The PDK used here is ASAP7 with modified .lib files: the timing, capacitance and power values were changed, while the .lef, .gds and wire RC files are unchanged. All results below are for the modified .lib, and differ from what the original PDK gives.

===== config.mk =====
export PLATFORM = asap7
export DESIGN_NAME = lsu_mem_port
export DESIGN_NICKNAME = d
export VERILOG_FILES = /design/src/rtl/lsu_pkg.sv /design/src/rtl/lsu_align.sv /design/src/rtl/lsu_mem_port.sv
export SDC_FILE = /design/constraint.sdc
export NUM_CORES = 1
export LEC_CHECK = 0
export BC_NLDM_LIB_FILES = /design/modified/asap7sc7p5t_AO_RVT_FF_nldm_211120.lib /design/modified/asap7sc7p5t_INVBUF_RVT_FF_nldm_220122.lib /design/modified/asap7sc7p5t_OA_RVT_FF_nldm_211120.lib /design/modified/asap7sc7p5t_SIMPLE_RVT_FF_nldm_211120.lib /design/modified/asap7sc7p5t_SEQ_RVT_FF_nldm_220123.lib
export BUFFER_PORTS_ARGS = -buffer_cell BUFx2_ASAP7_75t_R
export CORE_MARGIN = 0.5
export CORE_UTILIZATION = 57
export CORNER = BC
export CTS_CLUSTER_SIZE = 20
export DETAILED_ROUTE_END_ITERATION = 16
export PLACE_DENSITY = 0.87
export SLEW_MARGIN = 20
export SYNTH_ARGS = -nofsm -noshare
export SYNTH_HDL_FRONTEND = slang
export SYNTH_HIERARCHICAL = 1
export SYNTH_MINIMUM_KEEP_SIZE = 0
export SYNTH_SLANG_ARGS = --single-unit

===== constraint.sdc =====
# times in ps, capacitances in fF
create_clock -name clk -period 523 [get_ports clk]
set_input_delay 26.15 -clock clk [delete_from_list [all_inputs] [get_ports clk]]
set_output_delay 26.15 -clock clk [all_outputs]
set_load 1 [all_outputs]

===== src/rtl/lsu_pkg.sv =====
// Shared encodings for the load/store memory port: access sizes and FSM states.
package lsu_pkg;

  localparam logic [1:0] SZ_B = 2'd0;
  localparam logic [1:0] SZ_H = 2'd1;
  localparam logic [1:0] SZ_W = 2'd2;
  localparam logic [1:0] SZ_X = 2'd3;

  typedef enum logic [1:0] {IDLE, ACC0, ACC1, DATA} state_t;

endpackage


===== src/rtl/lsu_align.sv =====
// Byte-lane alignment for one load/store: builds the two-word byte masks and
// store data from the byte offset, and assembles/extends the load result.
module lsu_align
  import lsu_pkg::*;
#(
  parameter int NUM_COL    = 4,
  parameter int COL_WIDTH  = 8,
  parameter int DATA_WIDTH = NUM_COL * COL_WIDTH
) (
  input  logic [1:0]            i_off,
  input  logic [1:0]            i_size,
  input  logic                  i_unsigned,
  input  logic [DATA_WIDTH-1:0] i_wdata,
  input  logic [DATA_WIDTH-1:0] i_word0,
  input  logic [DATA_WIDTH-1:0] i_word1,
  output logic                  o_split,
  output logic [NUM_COL-1:0]    o_mask_lo,
  output logic [NUM_COL-1:0]    o_mask_hi,
  output logic [DATA_WIDTH-1:0] o_wd_lo,
  output logic [DATA_WIDTH-1:0] o_wd_hi,
  output logic [DATA_WIDTH-1:0] o_rdata
);

  logic [2*NUM_COL-1:0]    w_base;
  logic [2*NUM_COL-1:0]    w_mask8;
  logic [2*DATA_WIDTH-1:0] w_wz;
  logic [2*DATA_WIDTH-1:0] w_wd64;
  logic [DATA_WIDTH-1:0]   w_lo;

  // Unshifted lane mask and zero-extended store data for the access size
  always_comb begin
    w_base = '0;
    w_wz   = '0;
    case (i_size)
      SZ_B: begin
        w_base[0]              = 1'b1;
        w_wz[COL_WIDTH-1:0]    = i_wdata[COL_WIDTH-1:0];
      end
      SZ_H: begin
        w_base[1:0]            = 2'b11;
        w_wz[2*COL_WIDTH-1:0]  = i_wdata[2*COL_WIDTH-1:0];
      end
      SZ_W: begin
        w_base[NUM_COL-1:0]    = '1;
        w_wz[DATA_WIDTH-1:0]   = i_wdata;
      end
      default: ;
    endcase
  end

  // Shift into place across a two-word window; anything in the upper word means a split access
  assign w_mask8   = w_base << i_off;
  assign w_wd64    = w_wz << (int'(i_off) * COL_WIDTH);
  assign o_mask_lo = w_mask8[NUM_COL-1:0];
  assign o_mask_hi = w_mask8[2*NUM_COL-1:NUM_COL];
  assign o_split   = |w_mask8[2*NUM_COL-1:NUM_COL];
  assign o_wd_lo   = w_wd64[DATA_WIDTH-1:0];
  assign o_wd_hi   = w_wd64[2*DATA_WIDTH-1:DATA_WIDTH];
  assign w_lo      = DATA_WIDTH'({i_word1, i_word0} >> (int'(i_off) * COL_WIDTH));

  // Keep the low n bytes of the realigned load and sign/zero extend
  always_comb begin
    o_rdata = w_lo;
    case (i_size)
      SZ_B: o_rdata = i_unsigned
          ? {{(DATA_WIDTH-COL_WIDTH){1'b0}}, w_lo[COL_WIDTH-1:0]}
          : {{(DATA_WIDTH-COL_WIDTH){w_lo[COL_WIDTH-1]}}, w_lo[COL_WIDTH-1:0]};
      SZ_H: o_rdata = i_unsigned
          ? {{(DATA_WIDTH-2*COL_WIDTH){1'b0}}, w_lo[2*COL_WIDTH-1:0]}
          : {{(DATA_WIDTH-2*COL_WIDTH){w_lo[2*COL_WIDTH-1]}}, w_lo[2*COL_WIDTH-1:0]};
      default: ;
    endcase
  end

endmodule


===== src/rtl/lsu_mem_port.sv =====
// Load/store initiator for one byte-enable RAM port. Each request becomes one
// or two word accesses; split loads are merged from a buffered first word.
module lsu_mem_port
  import lsu_pkg::*;
#(
  parameter int ADDR_WIDTH = 10,
  parameter int NUM_COL    = 4,
  parameter int COL_WIDTH  = 8,
  parameter int DATA_WIDTH = NUM_COL * COL_WIDTH
) (
  input  logic                  clk,
  input  logic                  rst_n,
  input  logic                  req_valid,
  output logic                  req_ready,
  input  logic                  req_we,
  input  logic [1:0]            req_size,
  input  logic                  req_unsigned,
  input  logic [ADDR_WIDTH+1:0] req_addr,
  input  logic [DATA_WIDTH-1:0] req_wdata,
  output logic                  rsp_valid,
  output logic [DATA_WIDTH-1:0] rsp_rdata,
  output logic                  rsp_err,
  output logic                  mem_ena,
  output logic [NUM_COL-1:0]    mem_we,
  output logic [ADDR_WIDTH-1:0] mem_addr,
  output logic [DATA_WIDTH-1:0] mem_din,
  input  logic [DATA_WIDTH-1:0] mem_dout
);

  state_t                r_state;
  logic                  r_we;
  logic [1:0]            r_size;
  logic                  r_unsigned;
  logic [1:0]            r_off;
  logic [ADDR_WIDTH-1:0] r_wa;
  logic [DATA_WIDTH-1:0] r_wdata;
  logic                  r_split;
  logic [DATA_WIDTH-1:0] r_word0;
  logic                  r_rsp_valid;
  logic [DATA_WIDTH-1:0] r_rsp_rdata;
  logic                  r_rsp_err;
  logic                  r_mem_ena;
  logic [NUM_COL-1:0]    r_mem_we;
  logic [ADDR_WIDTH-1:0] r_mem_addr;
  logic [DATA_WIDTH-1:0] r_mem_din;

  logic                  w_idle;
  logic [1:0]            w_off;
  logic [1:0]            w_size;
  logic [DATA_WIDTH-1:0] w_wdata;
  logic [DATA_WIDTH-1:0] w_word0;
  logic                  w_split;
  logic [NUM_COL-1:0]    w_mask_lo;
  logic [NUM_COL-1:0]    w_mask_hi;
  logic [DATA_WIDTH-1:0] w_wd_lo;
  logic [DATA_WIDTH-1:0] w_wd_hi;
  logic [DATA_WIDTH-1:0] w_rdata;

  // In IDLE the aligner looks at the live request so the first access can be registered at accept
  assign w_idle  = (r_state == IDLE);
  assign w_off   = w_idle ? req_addr[1:0] : r_off;
  assign w_size  = w_idle ? req_size      : r_size;
  assign w_wdata = w_idle ? req_wdata     : r_wdata;
  assign w_word0 = r_split ? r_word0 : mem_dout;

  lsu_align #(
    .NUM_COL   (NUM_COL),
    .COL_WIDTH (COL_WIDTH),
    .DATA_WIDTH(DATA_WIDTH)
  ) u_align (
    .i_off     (w_off),
    .i_size    (w_size),
    .i_unsigned(r_unsigned),
    .i_wdata   (w_wdata),
    .i_word0   (w_word0),
    .i_word1   (mem_dout),
    .o_split   (w_split),
    .o_mask_lo (w_mask_lo),
    .o_mask_hi (w_mask_hi),
    .o_wd_lo   (w_wd_lo),
    .o_wd_hi   (w_wd_hi),
    .o_rdata   (w_rdata)
  );

  assign req_ready = w_idle;
  assign rsp_valid = r_rsp_valid;
  assign rsp_rdata = r_rsp_rdata;
  assign rsp_err   = r_rsp_err;
  assign mem_ena   = r_mem_ena;
  assign mem_we    = r_mem_we;
  assign mem_addr  = r_mem_addr;
  assign mem_din   = r_mem_din;

  // Access sequencer: registers each RAM access one state ahead, buffers word0, issues the response
  always_ff @(posedge clk or negedge rst_n) begin
    if (!rst_n) begin
      r_state     <= IDLE;
      r_we        <= 1'b0;
      r_size      <= SZ_B;
      r_unsigned  <= 1'b0;
      r_off       <= '0;
      r_wa        <= '0;
      r_wdata     <= '0;
      r_split     <= 1'b0;
      r_word0     <= '0;
      r_rsp_valid <= 1'b0;
      r_rsp_rdata <= '0;
      r_rsp_err   <= 1'b0;
      r_mem_ena   <= 1'b0;
      r_mem_we    <= '0;
      r_mem_addr  <= '0;
      r_mem_din   <= '0;
    end else begin
      r_rsp_valid <= 1'b0;
      case (r_state)
        IDLE: begin
          if (req_valid) begin
            r_we       <= req_we;
            r_size     <= req_size;
            r_unsigned <= req_unsigned;
            r_off      <= req_addr[1:0];
            r_wa       <= req_addr[ADDR_WIDTH+1:2];
            r_wdata    <= req_wdata;
            r_split    <= w_split;
            if (req_size == SZ_X) begin
              r_rsp_valid <= 1'b1;
              r_rsp_err   <= 1'b1;
              r_rsp_rdata <= '0;
            end else begin
              r_state    <= ACC0;
              r_mem_ena  <= 1'b1;
              r_mem_addr <= req_addr[ADDR_WIDTH+1:2];
              r_mem_we   <= req_we ? w_mask_lo : '0;
              r_mem_din  <= w_wd_lo;
            end
          end
        end
        ACC0: begin
          if (r_split) begin
            r_state    <= ACC1;
            r_mem_addr <= r_wa + ADDR_WIDTH'(1);
            r_mem_we   <= r_we ? w_mask_hi : '0;
            r_mem_din  <= w_wd_hi;
          end else begin
            r_mem_ena  <= 1'b0;
            r_mem_we   <= '0;
            r_mem_addr <= '0;
            r_mem_din  <= '0;
            if (r_we) begin
              r_state     <= IDLE;
              r_rsp_valid <= 1'b1;
              r_rsp_err   <= 1'b0;
              r_rsp_rdata <= '0;
            end else begin
              r_state <= DATA;
            end
          end
        end
        ACC1: begin
          r_word0    <= mem_dout;
          r_mem_ena  <= 1'b0;
          r_mem_we   <= '0;
          r_mem_addr <= '0;
          r_mem_din  <= '0;
          if (r_we) begin
            r_state     <= IDLE;
            r_rsp_valid <= 1'b1;
            r_rsp_err   <= 1'b0;
            r_rsp_rdata <= '0;
          end else begin
            r_state <= DATA;
          end
        end
        DATA: begin
          r_state     <= IDLE;
          r_rsp_valid <= 1'b1;
          r_rsp_err   <= 1'b0;
          r_rsp_rdata <= w_rdata;
        end
        default: r_state <= IDLE;
      endcase
    end
  end

endmodule


===== asap7_excerpts/config.mk =====
# Excerpt of asap7/config.mk
# A value set with ?= is a default, which the design's own settings replace.
export DONT_USE_CELLS          = *x1p*_ASAP7* *xp*_ASAP7*
export DONT_USE_CELLS          += SDF* ICG*
export PLACE_DENSITY ?= 0.60
export MIN_ROUTING_LAYER       ?= M2
export MIN_CLK_ROUTING_LAYER   ?= M4
export MAX_ROUTING_LAYER       ?= M7

===== asap7_excerpts/tech.lef =====
# Excerpt of asap7/lef/asap7_tech_1x_201209.lef
LAYER M2
  TYPE ROUTING ;
  DIRECTION HORIZONTAL ;
  WIDTH 0.018 ;
  PITCH 0.045 0.036 ;
END M2
LAYER M3
  TYPE ROUTING ;
  DIRECTION VERTICAL ;
  PITCH 0.036 ;
  WIDTH 0.018 ;
END M3
LAYER M4
  TYPE ROUTING ;
  DIRECTION HORIZONTAL ;
  PITCH 0.048 ;
  WIDTH 0.024 ;
END M4
LAYER M5
  TYPE ROUTING ;
  DIRECTION VERTICAL ;
  PITCH 0.048 ;
  WIDTH 0.024 ;
END M5
LAYER M6
  TYPE ROUTING ;
  DIRECTION HORIZONTAL ;
  PITCH 0.064 ;
  WIDTH 0.032 ;
END M6
LAYER M7
  TYPE ROUTING ;
  DIRECTION VERTICAL ;
  PITCH 0.064 ;
  WIDTH 0.032 ;
  TYPE ROUTING ;
  DIRECTION VERTICAL ;
END M7
# Excerpt of asap7/lef/asap7sc7p5t_28_R_1x_220121a.lef
SITE asap7sc7p5t
  CLASS CORE ;
  SIZE 0.054 BY 0.270 ;
END asap7sc7p5t

===== asap7_excerpts/setRC.tcl =====
# Excerpt of asap7/setRC.tcl
# Resistance in kohm and capacitance in fF, per um of wire. Final timing uses extracted values instead.
set_layer_rc -layer M2 -resistance 4.62311E-02 -capacitance 1.84542E-01
set_layer_rc -layer M3 -resistance 3.63251E-02 -capacitance 1.53955E-01
set_layer_rc -layer M4 -resistance 2.03083E-02 -capacitance 1.89434E-01
set_layer_rc -layer M5 -resistance 1.93005E-02 -capacitance 1.71593E-01
set_layer_rc -layer M6 -resistance 1.18619E-02 -capacitance 1.76146E-01
set_layer_rc -layer M7 -resistance 1.25311E-02 -capacitance 1.47030E-01
set_wire_rc -signal -resistance 3.23151E-02 -capacitance 1.73323E-01
set_wire_rc -clock -resistance 5.13971E-02 -capacitance 1.44549E-01

===== asap7_excerpts/modified/cells.lib =====
/* Modified .lib (not the original ASAP7 values) */
/* Excerpt of the modified library that the flow read. It holds, for a selection of cell families,
   the type with the most total area after synthesis of run 1. It also covers part of the worst
   setup path after layout of run 1. Delay tables are given for some arcs of that path, cut to the
   rows and columns near its slews and loads. Of an arc's conditions, only those that set its delay
   on the path are kept. The other tables are samples, cut to their first index points. Units and
   nominal conditions, the same in each file, are given once. Other cells, attributes and tables are
   omitted. */
/* /design/modified/asap7sc7p5t_AO_RVT_FF_nldm_211120.lib (modified) */
library (asap7sc7p5t_AO_RVT_FF_nldm_211120) {
  delay_model : table_lookup;
  capacitive_load_unit (1,ff);
  leakage_power_unit : "1pW";
  time_unit : "1ps";
  voltage_unit : "1V";
  nom_voltage : 0.77;
  lu_table_template (delay_template_7x7_x1) {
    variable_1 : input_net_transition;
    variable_2 : total_output_net_capacitance;
  }
  power_lut_template (power_template_7x7_x1) {
    variable_1 : input_transition_time;
    variable_2 : total_output_net_capacitance;
  }
  cell (AO21x1_ASAP7_75t_R) {
    area : 0.08748;
    leakage_power () {
      value : 62.3315;
    }
    pin (Y) {
      direction : output;
      function : "(A1 * A2) + (B)";
      internal_power () {
        related_pin : "B";
        when : "(!A1 * !A2)";
        rise_power (power_template_7x7_x1) {
          index_1 ("5, 10");
          index_2 ("0.72, 1.44");
          values ( \
            "0.110861, 0.116076", \
            "0.105538, 0.10983" \
          );
        }
      }
    }
    pin (A1) {
      direction : input;
      capacitance : 0.843211;
    }
    pin (A2) {
      direction : input;
      capacitance : 0.862475;
    }
    pin (B) {
      direction : input;
      capacitance : 0.86287;
    }
  }
  cell (AO21x2_ASAP7_75t_R) {
    area : 0.10206;
    pin (Y) {
      direction : output;
      function : "(A1 * A2) + (B)";
      timing () {
        related_pin : "B";
        timing_sense : positive_unate;
        timing_type : combinational;
        when : "(!A1 * A2)";
        cell_rise (delay_template_7x7_x1) {
          index_1 ("5, 10, 20, 40");
          index_2 ("1.44, 2.88");
          values ( \
            "14.3052, 17.0436", \
            "16.2093, 18.9455", \
            "19.3314, 22.101", \
            "23.5893, 26.416" \
          );
        }
      }
    }
    pin (A1) {
      direction : input;
      capacitance : 0.842704;
    }
    pin (A2) {
      direction : input;
      capacitance : 0.864359;
    }
    pin (B) {
      direction : input;
      capacitance : 0.864703;
    }
  }
}
/* /design/modified/asap7sc7p5t_INVBUF_RVT_FF_nldm_220122.lib (modified) */
library (asap7sc7p5t_INVBUF_RVT_FF_nldm_211120) {
  lu_table_template (delay_template_7x7_x1) {
    variable_1 : input_net_transition;
    variable_2 : total_output_net_capacitance;
  }
  cell (BUFx2_ASAP7_75t_R) {
    area : 0.0729;
    leakage_power () {
      value : 53.0569;
    }
    pin (Y) {
      direction : output;
      function : "A";
    }
    pin (A) {
      direction : input;
      capacitance : 0.588583;
    }
  }
  cell (BUFx3_ASAP7_75t_R) {
    area : 0.08748;
    pin (Y) {
      direction : output;
      function : "A";
      timing () {
        related_pin : "A";
        timing_sense : positive_unate;
        timing_type : combinational;
        cell_rise (delay_template_7x7_x1) {
          index_1 ("20, 40");
          index_2 ("11.52, 23.04");
          values ( \
            "33.6126, 47.0891", \
            "38.5361, 51.9529" \
          );
        }
      }
    }
    pin (A) {
      direction : input;
      capacitance : 0.707383;
    }
  }
  cell (INVx1_ASAP7_75t_R) {
    area : 0.04374;
    leakage_power () {
      value : 25.4406;
    }
    pin (Y) {
      direction : output;
      function : "!A";
    }
    pin (A) {
      direction : input;
      capacitance : 0.793111;
    }
  }
  cell (INVx2_ASAP7_75t_R) {
    area : 0.05832;
    pin (Y) {
      direction : output;
      function : "!A";
      timing () {
        related_pin : "A";
        timing_sense : negative_unate;
        timing_type : combinational;
        cell_fall (delay_template_7x7_x1) {
          index_1 ("10, 20, 40");
          index_2 ("23.04, 46.08, 92.16");
          values ( \
            "33.6865, 62.5931, 120.115", \
            "37.1116, 65.8153, 123.5", \
            "44.1215, 72.7015, 130.347" \
          );
        }
      }
    }
    pin (A) {
      direction : input;
      capacitance : 1.53172;
    }
  }
}
/* /design/modified/asap7sc7p5t_OA_RVT_FF_nldm_211120.lib (modified) */
library (asap7sc7p5t_OA_RVT_FF_nldm_211120) {
  lu_table_template (delay_template_7x7_x1) {
    variable_1 : input_net_transition;
    variable_2 : total_output_net_capacitance;
  }
  cell (OA211x2_ASAP7_75t_R) {
    area : 0.11664;
    leakage_power () {
      value : 125.252;
    }
    pin (Y) {
      direction : output;
      function : "(A1 * B * C) + (A2 * B * C)";
      timing () {
        related_pin : "C";
        timing_sense : positive_unate;
        timing_type : combinational;
        when : "(A1 * A2 * B)";
        cell_fall (delay_template_7x7_x1) {
          index_1 ("80, 160, 320");
          index_2 ("2.88, 5.76, 11.52");
          values ( \
            "85.6624, 93.2386, 105.558", \
            "113.815, 122.081, 135.129", \
            "155.798, 165.132, 179.144" \
          );
        }
      }
    }
    pin (A1) {
      direction : input;
      capacitance : 0.568224;
    }
    pin (A2) {
      direction : input;
      capacitance : 0.59894;
    }
    pin (B) {
      direction : input;
      capacitance : 0.458868;
    }
    pin (C) {
      direction : input;
      capacitance : 0.469624;
    }
  }
}
/* /design/modified/asap7sc7p5t_SIMPLE_RVT_FF_nldm_211120.lib (modified) */
library (asap7sc7p5t_SIMPLE_RVT_FF_nldm_250407) {
  lu_table_template (delay_template_7x7) {
    variable_1 : input_net_transition;
    variable_2 : total_output_net_capacitance;
  }
  power_lut_template (power_template_7x7) {
    variable_1 : input_transition_time;
    variable_2 : total_output_net_capacitance;
  }
  cell (AND2x2_ASAP7_75t_R) {
    area : 0.08748;
    cell_leakage_power : 61.231;
    leakage_power () {
      value : 61.231;
    }
    pin (Y) {
      direction : output;
      function : "(A * B)";
      timing () {
        related_pin : "B";
        timing_sense : positive_unate;
        timing_type : combinational;
        cell_fall (delay_template_7x7) {
          index_1 ("20, 40, 80, 160");
          index_2 ("5.76, 11.52, 23.04");
          values ( \
            "25.3352, 32.4418, 46.2032", \
            "30.484, 37.6706, 51.4345", \
            "37.8172, 45.0929, 58.9282", \
            "48.3521, 55.8466, 69.7207" \
          );
        }
      }
    }
    pin (A) {
      direction : input;
      capacitance : 0.650356;
    }
    pin (B) {
      direction : input;
      capacitance : 0.663563;
    }
  }
  cell (NAND2x1_ASAP7_75t_R) {
    area : 0.08748;
    cell_leakage_power : 85.4367;
    leakage_power () {
      value : 85.4367;
    }
    pin (Y) {
      direction : output;
      function : "(!A) + (!B)";
      timing () {
        related_pin : "A";
        timing_sense : negative_unate;
        timing_type : combinational;
        cell_rise (delay_template_7x7) {
          index_1 ("5, 10, 20");
          index_2 ("0.72, 1.44");
          values ( \
            "10.159, 12.7819", \
            "12.3061, 14.9447", \
            "16.1055, 19.2451" \
          );
        }
      }
    }
    pin (A) {
      direction : input;
      capacitance : 1.46741;
    }
    pin (B) {
      direction : input;
      capacitance : 1.46955;
    }
  }
  cell (NOR2x1_ASAP7_75t_R) {
    area : 0.08748;
    cell_leakage_power : 30.2761;
    leakage_power () {
      value : 30.2761;
    }
    pin (Y) {
      direction : output;
      function : "(!A * !B)";
      timing () {
        related_pin : "B";
        timing_sense : negative_unate;
        timing_type : combinational;
        cell_rise (delay_template_7x7) {
          index_1 ("40, 80");
          index_2 ("0.72, 1.44");
          values ( \
            "12.9808, 17.0696", \
            "16.4888, 21.8421" \
          );
        }
      }
      internal_power () {
        related_pin : "B";
        rise_power (power_template_7x7) {
          index_1 ("5, 10");
          index_2 ("0.72, 1.44");
          values ( \
            "0.472049, 0.482958", \
            "0.45992, 0.468967" \
          );
        }
      }
    }
    pin (A) {
      direction : input;
      capacitance : 1.42717;
    }
    pin (B) {
      direction : input;
      capacitance : 1.44649;
    }
  }
  cell (OR3x1_ASAP7_75t_R) {
    area : 0.08748;
    cell_leakage_power : 70.6225;
    leakage_power () {
      value : 70.6225;
    }
    pin (Y) {
      direction : output;
      function : "(A) + (B) + (C)";
      timing () {
        related_pin : "B";
        timing_sense : positive_unate;
        timing_type : combinational;
        cell_rise (delay_template_7x7) {
          index_1 ("40, 80, 160");
          index_2 ("0.72, 1.44");
          values ( \
            "22.9097, 25.7876", \
            "27.4444, 30.4205", \
            "32.3369, 35.5378" \
          );
        }
      }
    }
    pin (A) {
      direction : input;
      capacitance : 0.732138;
    }
    pin (B) {
      direction : input;
      capacitance : 0.686769;
    }
    pin (C) {
      direction : input;
      capacitance : 0.72382;
    }
  }
  cell (TIEHIx1_ASAP7_75t_R) {
    area : 0.04374;
    cell_leakage_power : 0.78701;
    leakage_power () {
      value : 0.78701;
    }
    pin (H) {
      direction : output;
      function : "1";
    }
  }
  cell (XOR2x2_ASAP7_75t_R) {
    area : 0.16038;
    cell_leakage_power : 110.404;
    leakage_power () {
      value : 110.404;
    }
    pin (Y) {
      direction : output;
      function : "(A * !B) + (!A * B)";
      timing () {
        related_pin : "A";
        timing_sense : non_unate;
        timing_type : combinational;
        cell_rise (delay_template_7x7) {
          index_1 ("5, 10");
          index_2 ("1.44, 2.88");
          values ( \
            "23.2362, 25.8367", \
            "24.7122, 27.3169" \
          );
        }
      }
    }
    pin (A) {
      direction : input;
      capacitance : 1.05558;
    }
    pin (B) {
      direction : input;
      capacitance : 1.14664;
    }
  }
}
/* /design/modified/asap7sc7p5t_SEQ_RVT_FF_nldm_220123.lib (modified) */
library (asap7sc7p5t_SEQ_RVT_FF_nldm_220123) {
  lu_table_template (delay_template_7x7) {
    variable_1 : input_net_transition;
    variable_2 : total_output_net_capacitance;
  }
  power_lut_template (passive_power_template_7x1) {
    variable_1 : input_transition_time;
  }
  cell (DFFASRHQNx1_ASAP7_75t_R) {
    area : 0.37908;
    leakage_power () {
      value : 234.525;
    }
    pin (QN) {
      direction : output;
      function : "IQN";
      timing () {
        related_pin : "CLK";
        timing_sense : non_unate;
        timing_type : rising_edge;
        cell_fall (delay_template_7x7) {
          index_1 ("10, 20, 40");
          index_2 ("1.44, 2.88, 5.76");
          values ( \
            "67.1646, 77.2712, 92.6798", \
            "71.6382, 81.7586, 97.168", \
            "78.2731, 88.3787, 103.801" \
          );
        }
      }
    }
    pin (CLK) {
      direction : input;
      capacitance : 0.588688;
      internal_power () {
        when : "(!D * !RESETN * !SETN * !QN)";
        rise_power (passive_power_template_7x1) {
          index_1 ("5, 10, 20");
          values ( \
            "0.32112, 0.316474, 0.311973" \
          );
        }
      }
    }
    pin (D) {
      direction : input;
      capacitance : 0.729412;
    }
    pin (RESETN) {
      direction : input;
      capacitance : 0.939404;
    }
    pin (SETN) {
      direction : input;
      capacitance : 1.36242;
    }
    ff (IQN,IQNN) {
      clear : "!SETN";
      clocked_on : "CLK";
      next_state : "!D";
      preset : "!RESETN";
    }
  }
}

Results with the modified .lib:
### Cells and area after synthesis of run 1, for the excerpt's cell types

Instances and area:

| library cell | count | area (µm²) |
|---|---|---|
| DFFASRHQNx1 | 164 | 62.169 |
| AO21x1 | 214 | 18.721 |
| NOR2x1 | 150 | 13.122 |
| BUFx2 | 96 | 6.998 |
| AND2x2 | 78 | 6.823 |
| INVx1 | 107 | 4.680 |
| OA211x2 | 34 | 3.966 |
| NAND2x1 | 29 | 2.537 |
| OR3x1 | 23 | 2.012 |
| BUFx3 | 12 | 1.050 |
| XOR2x2 | 5 | 0.802 |
| INVx2 | 3 | 0.175 |
| TIEHIx1 | 1 | 0.044 |
| types not in the excerpt (20) | 251 | 30.181 |
| all cells | 1167 | 153.280 |

### Slew, load and delay along the final worst setup path of run 1

With extracted wires. A load is pins plus wire; the timer also models wire resistance, so a delay can differ from the table's value at that load.

| launch | value |
|---|---|
| path type | register to register |
| clock arrival at the launching flip-flop | 85.0 ps |

Arc by arc:

| library cell | timing arc | edges | wire delay to the input (ps) | input slew (ps) | output load (fF) | arc delay (ps) | arrival at the output (ps) |
|---|---|---|---|---|---|---|---|
| DFFASRHQNx1 | CLK -> QN | rise -> fall | 0.0 | 18.3 | 5.04 | 92.2 | 177.2 |
| AND2x2 | B -> Y | fall -> fall | 0.5 | 62.6 | 13.19 | 42.9 | 220.6 |
| NOR2x1 | B -> Y | fall -> rise | 2.4 | 40.4 | 0.89 | 14.0 | 237.0 |
| AO21x2 | B -> Y | rise -> rise | 0.1 | 17.7 | 2.60 | 20.7 | 257.7 |
| INVx2 | A -> Y | rise -> fall | 0.4 | 15.6 | 34.93 | 45.5 | 303.7 |
| OA211x2 | C -> Y | fall -> fall | 1.4 | 106.1 | 3.30 | 95.9 | 401.0 |
| AOI211x1 | B -> Y | fall -> rise | 0.1 | 29.3 | 0.80 | 16.9 | 418.0 |
| BUFx3 | A -> Y | rise -> rise | 0.1 | 35.0 | 21.62 | 47.5 | 465.7 |
| OR3x1 | B -> Y | rise -> rise | 2.2 | 64.9 | 1.44 | 28.6 | 496.4 |
| AO32x1 | A3 -> Y | rise -> rise | 0.2 | 16.4 | 0.99 | 23.7 | 520.4 |

| end of the path | value |
|---|---|
| arrival time | 520.5 ps |
| required time | 585.9 ps |
| path slack | 65.4 ps |

Results with the modified .lib:
==> flow_summary.toml, run 1 <==
[setup_path]
slowest_stage = "OA211x2"
critPathLaunchType = "flip-flop"
cp-endpoint = "rsp_rdata[27]$_DFFE_PN0P_"
regToRegSetupSlack_ps = 65
critPathMaxStageDelay_ps = 96
critical_path_class = "flip-flop to flip-flop"
cp_max_fo = 39
path_cells = "AND2x2 > NOR2x1 > AO21x2 > INVx2 > OA211x2 > AOI211x1 > BUFx3 > OR3x1 > AO32x1"
cp-end-kind = "flip-flop"
r2r_end = "rsp_rdata[27]$_DFFE_PN0P_"
startpoint = "r_state[0]$_DFFE_PN0P_"
ff2ff_path_depth = 9
critical_path_required_ps = 586
worstPathArrival_ps = 520
timing.rr.start = "r_state[0]$_DFFE_PN0P_"

[yosys]
synthArstFlopShare_pct = 100
synth.distinct_cells = 33
synth_area_um2 = 153
synth_top_area_share_pct = 40.6
synth.top_cells.by_area = "DFFASRHQNx1 41%, AO21x1 12%, NOR2x1 8.6%, BUFx2 4.6%, AND2x2 4.5%"
synth-seq-cells = 164
syn_avg_cell_area_um2 = 0.131
yosysWarnings = 33
synth_top_area_cell = "DFFASRHQNx1"
synth_cells = 1167
ys_seq_area_share_pct = 40.6
synth_ff_type = "DFFASRHQNx1"

[layout]
nFillCells = 1204
final_layout_size_suffix_gt1_share_pct = 38.3
n_antenna_cell = 0
layout_commonest_cell = "BUFx2"
fin_util_pct = 73.4
nNetsFinal = 1778
layout_common_cells = "431 x BUFx2, 212 x AO21x1, 164 x DFFASRHQNx1, 164 x TIEHIx1, 150 x NOR2x1"
syn2layout_area_growth_pct = 26.5

[grt]
grt_max_degree = 87
grt_overflow_total = 0
grt_pass1_vias = 11973
grt_usage_pct = 15.2
grt_pass1_wl_um = 6010

[die]
die_area_um2 = 303
rows = 60
die_w_um = 17.4
core_area_um2 = 264
die_y_um = 17.4
ios = 165
start_util_pct = 58.0

[routing]
via_count = 13559
drc_errors = 0
antenna_left = 0
finalWirelength_um = 3850
vias_per_cell = 7.42
drtPass1Iterations = 4
wl_per_cell_um = 2.11
first_iter_violations = 616

[run_status]
status = "completed"

[power]
power_w = 0.00353
power.density_mw_per_mm2 = 18200
ir_drop_v = 0.0111
p_leak_nw = 78.4

[timing]
fmax_mhz = 2190
hold_ws_ps = 0.606
finClkSkew_ps = 6.38
setup_viol = 0
tightest_slew_ps = 188
maxSlewHeadroom_pct = 41.1
min_period_ps = 458
maxSlewViolCount = 0
setup_tns_ps = 0
hold_viol_final = 0
rsz0062_at_grt = "false"
period_share_pct = 87.5

[placed_design]
portBuffers = 164
dp_hpwl_um = 2380
gp_congestion = 0.584

[clock_tree]
clock_sinks = 164
cts_tree = "done"
clk_latency_ps = 87
clk_path_buf_depth = 2
cts-root-buf = "BUFx4"
cts-buffers-inserted = 17
cts.htree.levels = 4
clk_transition_reported_paths_ps = 22

[hold_path]
hold_class = "primary input to flip-flop"

[job]
maxCapViolations = 0
==> repair_timing <==
action / 4_1_cts / 5_1_grt
hold buffers: 266 / 3
setup buffers: 0 / 0
endpoints found under the hold margin: 189 / 3
==> worst min-delay path by stage <==
stage	start	endpoint	slack, ps	depth (start not counted)
detailed placement	req_addr[2]	r_wa[0]$_DFFE_PN0P_	45	2
finish	req_wdata[30]	r_wdata[30]$_DFFE_PN0P_	0.6	5
floorplan	rst_n	mem_addr[0]$_DFFE_PN0P_	-0.9	0
global route	mem_dout[27]	r_word0[27]$_DFFE_PN0P_	0.06	5
global placement	req_addr[2]	r_wa[0]$_DFFE_PN0P_	45	2
CTS	req_wdata[7]	r_wdata[7]$_DFFE_PN0P_	0.04	5
==> final cells by class <==
cell class | count | area (um^2) | area share, %
inverters | 110 | 4.86 | 2.50
well taps | 120 | 3.50 | 1.80
repair buffers | 458 | 34.5 | 17.8
flip-flops and latches | 164 | 62.2 | 32.1
clock inverters | 13 | 1.46 | 0.752
multi-input cells | 771 | 76.4 | 39.4
clock buffers | 18 | 3.48 | 1.80
tie cells | 173 | 7.57 | 3.90
==> synth_stat cells (5+ instances only) <==
cell type,number
DFFASRHQNx1,164
NOR2x1,150
AO32x1,49
NAND2x1,29
BUFx3,12
XOR2x2,5
OA211x2,34
AO211x2,9
AOI21x1,16
AND3x1,68
BUFx6f,7
OA21x2,27
AOI211x1,9
AND2x2,78
AO21x1,214
INVx1,107
OR3x1,23
AO221x1,45
BUFx2,96
==> metrics by stage <==
step / worst slack (ps) / cells / cell area [um^2]
CTS: 70.4 / 1823 / 193
detailed placement: 77.3 / 1526 / 169
global route: 54.3 / 1827 / 194
finish: 65.4 / 1827 / 194
floorplan: 48.4 / 1338 / 161
global placement: 84.6 / 1526 / 169
==> where the power goes <==
group / leakage (nW) / total [W] / internal [W] / switching (W)
clock: 2.76 / 0.000343 / 0.000114 / 0.000229
combinational: 53.4 / 0.00236 / 0.000899 / 0.00146
sequential: 22.2 / 0.000834 / 0.000657 / 0.000177
total: 78.4 / 0.00353 / 0.00167 / 0.00186
==> state kept, by name, summed over array words and instances, names as in the netlist, 4 cells and up <==
| name | cells |
|---|---|
| r_wa | 10 |
| mem_we | 4 |
| r_word0 | 32 |
| mem_addr | 10 |
| mem_din | 32 |
| r_wdata | 32 |
| rsp_rdata | 32 |
==> critical path: cells and delay by family, from the launching register on <==
family                 cells  cell delay, ps
buffers and inverters      2              93
flip-flops                 1              92
AND/OR/NAND/NOR            3              85
AO/OA/AOI/OAI              4             157
==> layer usage <==
layer  global-route usage [%]  up-vias  wire length (um)  part of all wire (%)
M5                       3.62        0               116                   3.0
M3                       29.6     1437              1860                    48
M6                          0        0                 0                     0
M2                       38.0     7044              1210                    31
M4                       3.97      164               670                    17
M1                          -     4914                 -                     -
M7                          0        -                 0                     0
==> kinds of logic after synthesis <==
group	synth area share (%)
compound gates	28.6
xor+xnor	0.628
buf+inv	9.65
flops	40.6
other cells	0.0571
simple gates	20.5
Power figures use the tool's default switching activity.
==> run 2: changes to the inputs <==
- SYNTH_HIERARCHICAL: 1 -> not set
- SYNTH_MINIMUM_KEEP_SIZE: 0 -> not set
Results with the modified .lib:
==> run 2 against run 1 <==
- global-route usage rose by 1.7 points
- clock skew rose by 2.2 ps
- die area fell by 4.9%
- via count rose by 0.19%
- setup slack got worse by 20 ps
- non-clock buffer count rose by 20
- critical path type unchanged
==> flow_summary.toml, run 2 <==
[power]
ir_drop_v = 0.00814
p_leak_nw = 78.7
power.density_mw_per_mm2 = 18600

[layout]
syn2layout_area_growth_pct = 30.9
nNetsFinal = 1707
n_antenna_cell = 0
layout_common_cells = "454 x BUFx2, 233 x AO21x1, 164 x DFFASRHQNx1, 164 x TIEHIx1, 134 x NOR2x1"
final_layout_size_suffix_gt1_share_pct = 40.9
fin_util_pct = 76.5
final_area_um2 = 190
layout_commonest_cell = "BUFx2"

[run_status]
status = "completed"

[clock_tree]
cts-root-buf = "BUFx4"
postCtsSetupRepairBufs = 0
clk_path_buf_depth = 2
cts-buffers-inserted = 17
cts.htree.levels = 4
clk_latency_ps = 90
clk_transition_reported_paths_ps = 21
cts-hold-fix-buffers = 288
cts_tree = "done"
clock_sinks = 164

[timing]
setup_tns_ps = 0
hold_viol_final = 0
hold_ws_ps = 1.66
rsz0062_at_grt = "false"
fmax_mhz = 2090
tightest_slew_ps = 251
period_share_pct = 91.3
min_period_ps = 478
maxSlewViolCount = 0
setup_viol = 0
finClkSkew_ps = 8.56
maxSlewHeadroom_pct = 21.6

[grt]
busiest_layer = "M2"
grt_use_m2_pct = 42.0
grt_usage_pct = 16.9
use_m4_pct = 5.71
grt_max_degree = 86
grt_pass1_wl_um = 6180
grt_pass1_vias = 11905
grt_overflow_total = 0
grt_util_m3_pct = 32.2

[placed_design]
placed_area_um2 = 163
portBuffers = 164
gp_congestion = 0.584
dp_hpwl_um = 2510

[setup_path]
cp-end-kind = "flip-flop"
r2r_end = "rsp_rdata[20]$_DFFE_PN0P_"
timing.rr.start = "r_state[0]$_DFFE_PN0P_"
critical_path_required_ps = 587
regToRegSetupSlack_ps = 45
worstPathArrival_ps = 541
critPathLaunchType = "flip-flop"
critical_path_class = "flip-flop to flip-flop"
ff2ff_path_depth = 7
cp_max_fo = 26

[routing]
vias_per_cell = 7.75
via_count = 13585
finalWirelength_um = 4020
drc_errors = 0
drtPass1Iterations = 6
first_iter_violations = 592
antenna_left = 0
wl_per_cell_um = 2.29

[die]
die_area_um2 = 288
die_w_um = 17.0
start_util_pct = 58.4
die_y_um = 17.0
rows = 58
core_area_um2 = 249
ios = 165

[yosys]
synthArstFlopShare_pct = 100
synth.distinct_cells = 38
syn_avg_cell_area_um2 = 0.137
synth.most_common_cell = "AO21x1"
ys_top_cells_by_count = "234 x AO21x1, 164 x DFFASRHQNx1, 134 x NOR2x1"
synth_cells = 1060
synth_ff_type = "DFFASRHQNx1"
synth_top_area_share_pct = 42.8
synth.top_cells.by_area = "DFFASRHQNx1 43%, AO21x1 14%, NOR2x1 8.1%, AO221x1 4.2%, BUFx2 4.2%"
synth_area_um2 = 145
yosysWarnings = 1
synth-seq-cells = 164
ys_seq_area_share_pct = 42.8
synth_top_area_cell = "DFFASRHQNx1"

[job]
maxCapViolations = 0

[hold_path]
min_from = "mem_dout[20]"
min_path_cells = 5
min_to = "r_word0[20]$_DFFE_PN0P_"
hold_class = "primary input to flip-flop"
==> run 2: area by class of cell <==
cell class                      count  area [um^2]
Clock buffer                       17         3.37
Fill cell                        1097         58.4
Timing Repair Buffer              478         35.9
Clock inverter                     15         2.76
Multi-Input combinational cell    709         71.5
Inverter                           90         3.95
Tie cell                          164         7.17
Tap cell                          116         3.38
Sequential cell                   164         62.2
==> run 2: stage by stage <==
| step | cells | power (W) | worst slack (ps) |
|---|---|---|---|
| after global placement | 1429 | 0.00296 | 70.1 |
| after floorplan | 1223 | 0.00270 | 146 |
| after detailed placement | 1429 | 0.00299 | 65.6 |
| final | 1753 | 0.00354 | 45.3 |
| after global routing | 1753 | 0.00363 | 38.3 |
| after CTS | 1749 | 0.00347 | 57.4 |
==> run 2: worst max path at each step <==
| stage | endpoint | depth (start not counted) | slack, ps | start |
|---|---|---|---|---|
| 6_report | rsp_rdata[20]$_DFFE_PN0P_ | 7 | 45 | r_state[0]$_DFFE_PN0P_ |
| 5_1_grt | rsp_rdata[19]$_DFFE_PN0P_ | 7 | 38 | r_state[0]$_DFFE_PN0P_ |
| 4_1_cts | rsp_rdata[20]$_DFFE_PN0P_ | 7 | 57 | r_state[1]$_DFFE_PN0P_ |
| 3_5_place_dp | rsp_rdata[24]$_DFFE_PN0P_ | 7 | 66 | r_state[1]$_DFFE_PN0P_ |
| 3_3_place_gp | rsp_rdata[26]$_DFFE_PN0P_ | 7 | 70 | r_state[0]$_DFFE_PN0P_ |
| 2_1_floorplan | rsp_rdata[30]$_DFFE_PN0P_ | 9 | 146 | r_state[1]$_DFFE_PN0P_ |
==> run 2: cells by family (layout without fill, tap and decap cells) <==
logic type             after synthesis  after routing  share of synthesized area, %
flip-flops                         164            164                          42.8
AO/OA/AOI/OAI                      458            458                          33.2
XOR/XNOR                             8              8                         0.883
AND/OR/NAND/NOR                    243            243                          15.0
other                                1            164                        0.0301
buffers and inverters              186            600                          8.07
==> run 2: critical path, stage by stage (launching register included) <==
cell,delay [ps]
DFFASRHQNx1,88
BUFx3,63
NAND3x1,51
AND2x2,51
OA221x2,40
OA21x2,45
OA31x2,72
AO221x1,33
==> run 2: per-layer routing <==
metal | wire [um] | up-vias
M1 | - | 4748
M6 | 3 | 0
M4 | 791 | 219
M5 | 148 | 4
M7 | 0 | -
M2 | 1220 | 6948
M3 | 1860 | 1666
==> run 2: power by group <==
part	internal, W	total [W]	switching (W)	leakage [nW]
logic	0.000864	0.00224	0.00137	53.4
registers	0.000725	0.000931	0.000206	22.3
clock network	0.000119	0.000373	0.000253	3.07
